File: src/rtl/regfile_dump_reader_if.sv
`default_nettype none
// ============================================================================
// Module   : regfile_dump_reader_if
// Purpose  : Dump-stream bundle between the register file dump reader and
//            its debug/trace consumer (start/busy/done plus valid/ready beat).
// Revision : 1.0  initial release
// ============================================================================
interface regfile_dump_reader_if #(
    parameter int WIDTH  = 32,
    parameter int ADDR_W = 5
);
    logic              dumpStart;
    logic              dumpReady;
    logic              dumpValid;
    logic [ADDR_W-1:0] dumpAddr;
    logic [WIDTH-1:0]  dumpData;
    logic              dumpBusy;
    logic              dumpDone;

    // Register file side: produces the beats.
    modport master (
        input  dumpStart,
        input  dumpReady,
        output dumpValid,
        output dumpAddr,
        output dumpData,
        output dumpBusy,
        output dumpDone
    );

    // Consumer side: requests the dump and accepts beats.
    modport slave (
        output dumpStart,
        output dumpReady,
        input  dumpValid,
        input  dumpAddr,
        input  dumpData,
        input  dumpBusy,
        input  dumpDone
    );
endinterface
`default_nettype wire

File: src/rtl/regfile_dump_reader.sv
`default_nettype none
// ============================================================================
// Module   : regfile_dump_reader
// Purpose  : MIPS GPR file, one write port, two combinational read ports with
//            same-cycle write bypass, and a sequential dump reader streaming
//            (address, data) beats over a valid/ready handshake.
// Revision : 1.0  initial release
// ============================================================================
module regfile_dump_reader #(
    parameter int WIDTH  = 32,
    parameter int DEPTH  = 32,
    parameter int ADDR_W = 5
) (
    input  wire logic              clk,
    input  wire logic              reset,
    input  wire logic              write,
    input  wire logic [ADDR_W-1:0] writeReg,
    input  wire logic [WIDTH-1:0]  writeData,
    input  wire logic [ADDR_W-1:0] readReg1,
    input  wire logic [ADDR_W-1:0] readReg2,
    output logic      [WIDTH-1:0]  readData1,
    output logic      [WIDTH-1:0]  readData2,
    regfile_dump_reader_if.master  dump
);

    localparam logic [ADDR_W:0]   c_depth = (ADDR_W+1)'(DEPTH);
    localparam logic [ADDR_W-1:0] c_last  = ADDR_W'(DEPTH - 1);

    localparam logic [1:0] c_st_idle = 2'd0;
    localparam logic [1:0] c_st_load = 2'd1;
    localparam logic [1:0] c_st_send = 2'd2;
    localparam logic [1:0] c_st_done = 2'd3;

    logic [WIDTH-1:0]  r_regs [DEPTH];
    logic [1:0]        r_state;
    logic [ADDR_W-1:0] r_ptr;
    logic              r_valid;
    logic [ADDR_W-1:0] r_addr;
    logic [WIDTH-1:0]  r_data;
    logic              r_busy;
    logic              r_done;

    logic              w_write_ok;
    logic [WIDTH-1:0]  w_load_data;

    // Register 0 and indices beyond DEPTH are not real storage.
    function automatic logic addr_ok(input logic [ADDR_W-1:0] a);
        return (a != '0) && ({1'b0, a} < c_depth);
    endfunction

    // Read value seen by any read port: zero for unbacked addresses, the
    // in-flight write data when it targets the same register, else storage.
    function automatic logic [WIDTH-1:0] read_value(
        input logic [ADDR_W-1:0] a,
        input logic [WIDTH-1:0]  stored,
        input logic              wen,
        input logic [ADDR_W-1:0] wreg,
        input logic [WIDTH-1:0]  wdata
    );
        if (!addr_ok(a))
            return '0;
        else if (wen && (wreg == a))
            return wdata;
        else
            return stored;
    endfunction

    assign w_write_ok  = write && addr_ok(writeReg);
    assign readData1   = read_value(readReg1, r_regs[readReg1], write, writeReg, writeData);
    assign readData2   = read_value(readReg2, r_regs[readReg2], write, writeReg, writeData);
    // The dump snapshot obeys the same bypass rules as the read ports.
    assign w_load_data = read_value(r_ptr, r_regs[r_ptr], write, writeReg, writeData);

    assign dump.dumpValid = r_valid;
    assign dump.dumpAddr  = r_addr;
    assign dump.dumpData  = r_data;
    assign dump.dumpBusy  = r_busy;
    assign dump.dumpDone  = r_done;

    // Register storage: cleared by reset, written only for real registers.
    always_ff @(posedge clk or posedge reset) begin
        if (reset) begin
            for (int i = 0; i < DEPTH; i++)
                r_regs[i] <= '0;
        end else if (w_write_ok) begin
            r_regs[writeReg] <= writeData;
        end
    end

    // Dump sequencer: LOAD snapshots one register, SEND holds it until taken.
    always_ff @(posedge clk or posedge reset) begin
        if (reset) begin
            r_state <= c_st_idle;
            r_ptr   <= '0;
            r_valid <= 1'b0;
            r_addr  <= '0;
            r_data  <= '0;
            r_busy  <= 1'b0;
            r_done  <= 1'b0;
        end else begin
            case (r_state)
                c_st_idle: begin
                    if (dump.dumpStart) begin
                        r_ptr   <= '0;
                        r_busy  <= 1'b1;
                        r_state <= c_st_load;
                    end
                end
                c_st_load: begin
                    r_addr  <= r_ptr;
                    r_data  <= w_load_data;
                    r_valid <= 1'b1;
                    r_state <= c_st_send;
                end
                c_st_send: begin
                    if (r_valid && dump.dumpReady) begin
                        r_valid <= 1'b0;
                        if (r_ptr == c_last) begin
                            r_done  <= 1'b1;
                            r_state <= c_st_done;
                        end else begin
                            r_ptr   <= r_ptr + 1'b1;
                            r_state <= c_st_load;
                        end
                    end
                end
                c_st_done: begin
                    r_done  <= 1'b0;
                    r_busy  <= 1'b0;
                    r_state <= c_st_idle;
                end
                default: begin
                    r_state <= c_st_idle;
                end
            endcase
        end
    end

endmodule
`default_nettype wire

File: src/flat_wrapper.sv
// flat-port wrapper written by rule: the top's interface ports become plain ports
module regfile_dump_reader_flat 
#(
    parameter int WIDTH  = 32,
    parameter int DEPTH  = 32,
    parameter int ADDR_W = 5
)
  (clk, reset, write, writeReg, writeData, readReg1, readReg2, readData1, readData2, dump_dumpStart, dump_dumpReady, dump_dumpValid, dump_dumpAddr, dump_dumpData, dump_dumpBusy, dump_dumpDone);
  regfile_dump_reader_if #(.WIDTH(WIDTH), .ADDR_W(ADDR_W)) dump_i ();
  input  wire logic clk;
  input  wire logic reset;
  input  wire logic write;
  input  wire logic [ADDR_W-1:0] writeReg;
  input  wire logic [WIDTH-1:0] writeData;
  input  wire logic [ADDR_W-1:0] readReg1;
  input  wire logic [ADDR_W-1:0] readReg2;
  output logic      [WIDTH-1:0] readData1;
  output logic      [WIDTH-1:0] readData2;
  input wire logic [$bits(dump_i.dumpStart)-1:0] dump_dumpStart;
  input wire logic [$bits(dump_i.dumpReady)-1:0] dump_dumpReady;
  output wire logic [$bits(dump_i.dumpValid)-1:0] dump_dumpValid;
  output wire logic [$bits(dump_i.dumpAddr)-1:0] dump_dumpAddr;
  output wire logic [$bits(dump_i.dumpData)-1:0] dump_dumpData;
  output wire logic [$bits(dump_i.dumpBusy)-1:0] dump_dumpBusy;
  output wire logic [$bits(dump_i.dumpDone)-1:0] dump_dumpDone;
  assign dump_i.dumpStart = dump_dumpStart;
  assign dump_i.dumpReady = dump_dumpReady;
  assign dump_dumpValid = dump_i.dumpValid;
  assign dump_dumpAddr = dump_i.dumpAddr;
  assign dump_dumpData = dump_i.dumpData;
  assign dump_dumpBusy = dump_i.dumpBusy;
  assign dump_dumpDone = dump_i.dumpDone;
  regfile_dump_reader #(.WIDTH(WIDTH), .DEPTH(DEPTH), .ADDR_W(ADDR_W)) u_core (.clk(clk), .reset(reset), .write(write), .writeReg(writeReg), .writeData(writeData), .readReg1(readReg1), .readReg2(readReg2), .readData1(readData1), .readData2(readData2), .dump(dump_i));
endmodule
File: config.mk
export PLATFORM = asap7
export DESIGN_NAME = regfile_dump_reader_flat
export DESIGN_NICKNAME = d
export VERILOG_FILES = /design/src/rtl/regfile_dump_reader_if.sv /design/src/rtl/regfile_dump_reader.sv /design/src/flat_wrapper.sv
export SDC_FILE = /design/constraint.sdc
export NUM_CORES = 2
export LEC_CHECK = 0
export BUFFER_PORTS_ARGS = -buffer_cell BUFx2_ASAP7_75t_R
export CAP_MARGIN = 20
export CELL_PAD_IN_SITES_DETAIL_PLACEMENT = 0
export CELL_PAD_IN_SITES_GLOBAL_PLACEMENT = 1
export CORE_MARGIN = 0.5
export CORE_UTILIZATION = 46
export CORNER = TC
export CTS_CLUSTER_DIAMETER = 10
export DETAILED_ROUTE_END_ITERATION = 10
export PLACE_DENSITY_LB_ADDON = 0.2
export SYNTH_ARGS = -nofsm -noshare
export SYNTH_HDL_FRONTEND = slang
export SYNTH_SLANG_ARGS = --single-unit
File: constraint.sdc
# times in ps, capacitances in fF
create_clock -name clk -period 3410 [get_ports clk]
set_input_delay 682 -clock clk [delete_from_list [all_inputs] [get_ports clk]]
set_output_delay 682 -clock clk [all_outputs]
set_load 5 [all_outputs]
# Word-level counts from Yosys, hierarchy flattened
# Cells that the tools add are included.
[word_totals] ff_bits=1071 latch_bits=0 ram_bits=0 rom_bits=0 input_bits=52 out_inout_bits=104 wordCells=113 mem_count=0
[classes] n_addsub=1 multipliers=0 div=0 magnitude_cmp=5 n_eq_ne=11 shifts=0 mux=33 bitwise=4 n_reduce_logical=20
[op_table] operator="1024-bit bitwise mux" n=1
[op_table] operator="32-bit binary-select mux with 5-bit select" n=3
[op_table] operator="32-bit two-way mux" n=13
[op_table] operator="32-bit demux with 5-bit select" n=1
[op_table] operator="6-bit >= comparator (second input constant)" n=4
[op_table] operator="5-bit inverter with 6-bit output" n=4
[op_table] operator="5-bit nonzero test" n=4
[op_table] operator="5-bit == test" n=3
[op_table] operator="5-bit two-way mux" n=3
[op_table] operator="5-bit one-hot mux with 2 select lines" n=1
[op_table] operator="2-bit one-hot mux with 4 select lines" n=1
[op_table] operator="2-bit nonzero test" n=4
[op_table] operator="1-bit logical AND" n=6
[op_table] operator="6-bit by 1-bit less-than comparator with 1-bit output (second input constant)" n=1
[op_table] operator="2-bit two-way mux" n=3
[op_table] operator="1-bit one-hot mux with 2 select lines" n=3
[op_table] operator="2-bit AND reduction" n=3
[op_table] operator="5-bit by 1-bit adder with 5-bit output (second input constant)" n=1
[op_table] operator="5-bit == test (second input constant)" n=1
[op_table] operator="2-bit == test (second input constant)" n=2
[op_table] operator="1-bit two-way mux" n=4
[op_table] operator="2-bit by 1-bit != test with 1-bit output (second input constant)" n=2
[op_table] operator="2-bit != test (second input constant)" n=2
[op_table] operator="4-bit AND reduction" n=1
[op_table] operator="other kinds (3)" n=3

# Longest topological paths before layout
[depth] ltp_word=6 depth_mapped=10 depth_no_buf=6

# Worst setup path after synthesis
# OpenSTA, ideal clock, no wires.
[synth_path] kind="in2out" startpoint="in readReg2[0]" endpoint="out readData2[23]" t_arrival_ps=930.0 t_required_ps=2728.0 slack_ps=1798.0 stages=8 n_path_buf=3 cell_sequence="BUFx4f > BUFx6f > AO222x2 > OR4x1 > AND3x2 > BUFx2 > OA21x2 > AO221x1"
[synth_via] elab_chain_cells=6 word_cells_on_any_way=9 classes_between="eq/ne (1); mux (5); bitwise (1); reduce/logical (2)"
[synth_lines] element="start, declared" line_no="flat_wrapper.sv:16" text="input wire logic [ADDR_W-1:0] readReg2;"
[synth_lines] element="5-bit inverter with 6-bit output (implied by the code)" line_no="regfile_dump_reader.sv:70" text="assign readData2 = read_value(readReg2, r_regs[readReg2], write, writeReg, writeData);"
[synth_lines] element="32-bit binary-select mux with 5-bit select" line_no="regfile_dump_reader.sv:70"
[synth_lines] element="32-bit two-way mux (implied by the code) (2 in series)" line_no="regfile_dump_reader.sv:70"
[synth_lines] element="32-bit two-way mux" line_no="regfile_dump_reader.sv:62" text="else if (wen && (wreg == a))"
[synth_lines] element="32-bit two-way mux *" line_no="regfile_dump_reader.sv:60" text="if (!addr_ok(a))"
[synth_lines] element="end, declared" line_no="flat_wrapper.sv:18" text="output logic [WIDTH-1:0] readData2;"
# Every way passes the cells marked *; elsewhere a longest branch is shown, timed or not. The select of a mux whose other input is x is not followed.

# Final worst setup path
[layout_path] startpoint="in readReg2[0]" endpoint="out readData2[19]"
# The elaborated chain is that of the path after synthesis.

==> metrics.txt <==
# TYPE chip_impl_metric gauge
chip_impl_metric{name="finalClockSkew",unit="ps"} 11.5
chip_impl_metric{name="number_of_global_route_vias_before_repair",unit=""} 77700
chip_impl_metric{name="drt_pass1_iterations",unit=""} 5
chip_impl_info{name="timing.setup.critical_path_class",value="in2out"} 1
chip_impl_metric{name="die_width",unit="um"} 50.3
chip_impl_info{name="crit_top_cell",value="BUFx24"} 1
chip_impl_metric{name="fraction_of_layout_cells_with_a_size_suffix_above_1",unit=""} 0.345
chip_impl_metric{name="groute.usage.overall",unit=""} 0.201
chip_impl_metric{name="ir_drop",unit="mV"} 0.669
chip_impl_metric{name="final_cell_area",unit="um2"} 1190
chip_impl_metric{name="timing.final.ws_setup",unit="ps"} 1415
chip_impl_metric{name="routed-wl-m4",unit="um"} 7990
chip_impl_metric{name="total_number_of_vias",unit=""} 98100
chip_impl_metric{name="ctsHtreeMaxLevel",unit=""} 3
chip_impl_metric{name="max_cap_check_violation_count",unit=""} 0
chip_impl_metric{name="worst_path_max_stage_delay",unit="ps"} 110
chip_impl_metric{name="synth.lib_cells_used.distinct",unit=""} 44
chip_impl_metric{name="syn-mean-instance-area",unit="um2"} 0.127
chip_impl_metric{name="globalRoute.totalOverflow",unit=""} 0
chip_impl_metric{name="fin_crit",unit="ps"} 1995
chip_impl_metric{name="place_congestion",unit=""} 0.607
chip_impl_metric{name="tns",unit="ps"} 0
chip_impl_metric{name="finish.cell_count_without_fillers",unit=""} 9905
chip_impl_metric{name="die-height",unit="um"} 50.3
chip_impl_info{name="cp_cell_sequence",value="BUFx8, BUFx10, BUFx24, BUFx24, BUFx3, OR2x2, OA211x2, AOI211x1, OR4x1, AND2x2, AO221x1, BUFx2"} 1
chip_impl_metric{name="tritoncts.num_buffers",unit=""} 79
chip_impl_metric{name="dp.cells",unit=""} 9759
chip_impl_info{name="crit_family",value="buffers and inverters"} 1
chip_impl_metric{name="cp.required",unit="ps"} 2728
chip_impl_metric{name="post_cts_hold_buffer_count",unit=""} 0
chip_impl_info{name="cp_slowest_cell",value="BUFx3"} 1
chip_impl_metric{name="route.detailed.drc",unit=""} 0
chip_impl_metric{name="power_report.internal_total",unit="mW"} 0.981
chip_impl_metric{name="layout_area_growth_over_synthesis",unit="%"} 5.93
chip_impl_metric{name="route.layer.m2.wl",unit="um"} 13700
chip_impl_metric{name="start_util",unit=""} 0.462
chip_impl_metric{name="synthesis.yosys.warnings",unit=""} 1
chip_impl_metric{name="num-fill-cells",unit=""} 12600
chip_impl_metric{name="syn-cell-area",unit="um2"} 1120
chip_impl_info{name="dr.max_layer_used",value="M7"} 1
chip_impl_metric{name="net-switching-power",unit="mW"} 0.540
chip_impl_metric{name="total_of_cells_resized_after_clock_tree_synthesis",unit=""} 0
chip_impl_metric{name="cts_setup_buffers",unit=""} 0
chip_impl_metric{name="antenna_left",unit=""} 0
chip_impl_metric{name="wire_length_of_the_first_global_routing_pass",unit="um"} 58700
chip_impl_metric{name="cts.sink_count",unit=""} 1039
chip_impl_metric{name="switching_share_of_power",unit=""} 0.355
chip_impl_info{name="timing.hold.worst.class",value="reg2reg"} 1
chip_impl_metric{name="viasPerCell",unit=""} 9.90
chip_impl_metric{name="finalCritPeriodShare",unit=""} 0.585
chip_impl_metric{name="power.clock.fraction",unit=""} 0.278
chip_impl_metric{name="synthesis.instances",unit=""} 8842
chip_impl_metric{name="placementRows",unit=""} 182
chip_impl_metric{name="drt_iter0_drc",unit=""} 3038
chip_impl_metric{name="slew-limit-headroom",unit=""} 0.0248
chip_impl_metric{name="final_core_util",unit=""} 0.490
chip_impl_metric{name="floorplan.die_area",unit="um2"} 2530
chip_impl_metric{name="whs",unit="ps"} 62.8
chip_impl_metric{name="placeableCoreArea",unit="um2"} 2420
chip_impl_metric{name="antenna_cells",unit=""} 0
chip_impl_info{name="worst_setup_path_start_kind",value="input pin"} 1
chip_impl_metric{name="finalSetupViolCount",unit=""} 0
chip_impl_metric{name="max_slew.worst_pin.slew",unit="ps"} 312
chip_impl_metric{name="power_frac_seq",unit=""} 0.346
chip_impl_metric{name="buffer_ports.inserted",unit=""} 155
chip_impl_metric{name="grt_start_max_net_pins",unit=""} 168
chip_impl_metric{name="power_per_unit_of_standard_cell_area",unit="nW/um2"} 1280
chip_impl_metric{name="ys_seq_area_frac",unit=""} 0.352
chip_impl_metric{name="fmax",unit="MHz"} 501
chip_impl_metric{name="post_dp_cell_area",unit="um2"} 1140
chip_impl_metric{name="cp.buffers_inverters",unit=""} 6
chip_impl_metric{name="worst_skew_pair.late_latency",unit="ps"} 105
chip_impl_metric{name="detailedPlace.worstSlack",unit="ps"} 1446
chip_impl_metric{name="ioPinCount",unit=""} 156
chip_impl_info{name="cp-end-kind",value="primary output"} 1
chip_impl_info{name="clock_tree.root_cell",value="BUFx16f"} 1
chip_impl_metric{name="routed-wl-m3",unit="um"} 20400
chip_impl_metric{name="final-hold-violation-count",unit=""} 0
chip_impl_metric{name="nNetsFinal",unit=""} 9438
chip_impl_metric{name="power.total",unit="mW"} 1.52
chip_impl_metric{name="post_drt_wl_per_cell",unit="um"} 4.45
chip_impl_metric{name="timing.final.max_slew_violations",unit=""} 0
chip_impl_metric{name="hpwl",unit="um"} 25100
chip_impl_metric{name="worst-path-max-fanout",unit=""} 91
chip_impl_info{name="status",value="finished clean"} 1
chip_impl_metric{name="path_clk_slew",unit="ps"} 15
chip_impl_metric{name="comb_power_share",unit=""} 0.376
chip_impl_info{name="grt_setup_unrepaired",value="no"} 1
chip_impl_metric{name="synth-seq-cells",unit=""} 1039
chip_impl_metric{name="p_leak",unit="nW"} 893
chip_impl_info{name="tritoncts",value="done"} 1
chip_impl_metric{name="worst-endpoint-arrival",unit="ps"} 1313
chip_impl_metric{name="clk_path_buf_depth",unit=""} 3
chip_impl_metric{name="final_wirelength",unit="um"} 44000
==> cells by family after synthesis <==
| group | Yosys count | synth area share |
|---|---|---|
| other cells | 1 | 0.0000391 |
| compound gates | 3294 | 0.324 |
| simple gates | 2964 | 0.235 |
| buf+inv | 1531 | 0.0871 |
| flops | 1039 | 0.352 |
| xor+xnor | 13 | 0.00186 |
==> cell type report <==
cell class                 count  area [um2]  area share
timing repair buffer         341        31.3      0.0264
tap                          456        13.3      0.0112
clock inverter                46        8.68     0.00732
inverter                     615        27.6      0.0232
clock buffer                  98        37.6      0.0317
sequential                  1039         394       0.332
tie                         1039        45.4      0.0383
multi-input combinational   6271         627       0.529
==> cells in the final DEF (no fill, tap or decap), types with 136 or more instances in the layout <==
cell type       n
AND2x2        493
BUFx3         145
DFFASRHQNx1  1039
OR4x1         136
BUFx2         153
TIEHIx1      1039
AO21x1        695
NAND2x1      1754
OA211x2       912
OA21x2       1173
INVx1         602
OR3x1         212
==> final timing paths <==
path / start / endpoint / slack, ps / cells past startpoint
max in group asynchronous: reset / u_core.r_regs[103]$_DFFE_PP0P_ / 2261 / 6
min: u_core.dump.dumpValid$_DFFE_PP0P_ / u_core.dump.dumpValid$_DFFE_PP0P_ / 63 / 1
max: readReg2[0] / readData2[19] / 1415 / 12
min reg2reg: u_core.dump.dumpValid$_DFFE_PP0P_ / u_core.dump.dumpValid$_DFFE_PP0P_ / 63 / 1
min in group asynchronous: reset / u_core.r_regs[25]$_DFFE_PP0P_ / 591 / 2
max reg2reg: u_core.r_ptr[0]$_DFFE_PP0P_ / u_core.dump.dumpData[31]$_DFFE_PP0P_ / 2730 / 10
==> layer usage <==
| metal | GRT usage | vias up |
|---|---|---|
| M7 | 0 | - |
| M6 | 0.00167 | 2 |
| M5 | 0.0509 | 51 |
| M4 | 0.0898 | 1121 |
| M3 | 0.395 | 10400 |
| M2 | 0.450 | 55700 |
| M1 | - | 30800 |
==> state kept, by name, indices dropped and copies added (netlist names) <==
| signal | cells |
|---|---|
| u_core.dump.dumpValid | 1 |
| u_core.r_regs | 992 |
| u_core.dump.dumpBusy | 1 |
| u_core.dump.dumpAddr | 5 |
| u_core.dump.dumpDone | 1 |
| u_core.r_ptr | 5 |
| u_core.dump.dumpData | 32 |
| u_core.r_state | 2 |
==> power by group through the flow <==
stage | sequential (mW) | combinational (mW) | clock (mW)
final | 0.527 | 0.572 | 0.424
after global routing | 0.531 | 0.587 | 0.433
after CTS | 0.525 | 0.560 | 0.422
after detailed placement | 0.532 | 0.558 | 0
after global placement | 0.532 | 0.554 | 0
after floorplan | 0.531 | 0.489 | 0
==> cells in the mapped netlist <==
| cell type | instances | area, um2 |
|---|---|---|
| OR3x1 | 212 | 18.5 |
| TIEHIx1 | 1 | 0.0437 |
| NOR2x1 | 126 | 11.0 |
| AO21x1 | 695 | 60.8 |
| BUFx4f | 7 | 0.816 |
| NAND2x2 | 1 | 0.146 |
| OAI21x1 | 36 | 4.20 |
| OR4x1 | 136 | 13.9 |
| NAND3x1 | 1 | 0.160 |
| AO222x2 | 30 | 5.25 |
| BUFx6f | 10 | 1.46 |
| AO22x1 | 28 | 3.67 |
| AO33x2 | 5 | 0.729 |
| AOI22x1 | 46 | 6.71 |
| AO221x1 | 135 | 19.7 |
| OA211x2 | 912 | 106 |
| AND5x1 | 9 | 1.05 |
| AO211x2 | 1 | 0.233 |
| OA22x2 | 10 | 1.46 |
| INVx1 | 608 | 26.6 |
| AND2x2 | 493 | 43.1 |
| AOI221x1 | 12 | 2.45 |
| AO32x1 | 45 | 5.25 |
| OA33x2 | 18 | 2.62 |
| AND4x1 | 19 | 1.94 |
| AO31x2 | 1 | 0.233 |
| OAI22x1 | 26 | 3.79 |
| DFFASRHQNx1 | 1039 | 394 |
| NAND2x1 | 1754 | 153 |
| OR5x1 | 16 | 1.87 |
| BUFx12f | 7 | 1.84 |
| OA221x2 | 1 | 0.233 |
| AOI211x1 | 94 | 16.4 |
| AND3x2 | 1 | 0.102 |
| OA31x2 | 1 | 0.219 |
| INVx2 | 7 | 0.408 |
| BUFx2 | 804 | 58.6 |
| OA21x2 | 1173 | 120 |
| AOI21x1 | 25 | 2.92 |
| XOR2x2 | 7 | 1.12 |
| AND3x1 | 93 | 8.14 |
| XNOR2x2 | 6 | 0.962 |
| OR2x2 | 103 | 9.01 |
| BUFx3 | 88 | 7.70 |
No activity file was read; power rests on OpenSTA's default activity.
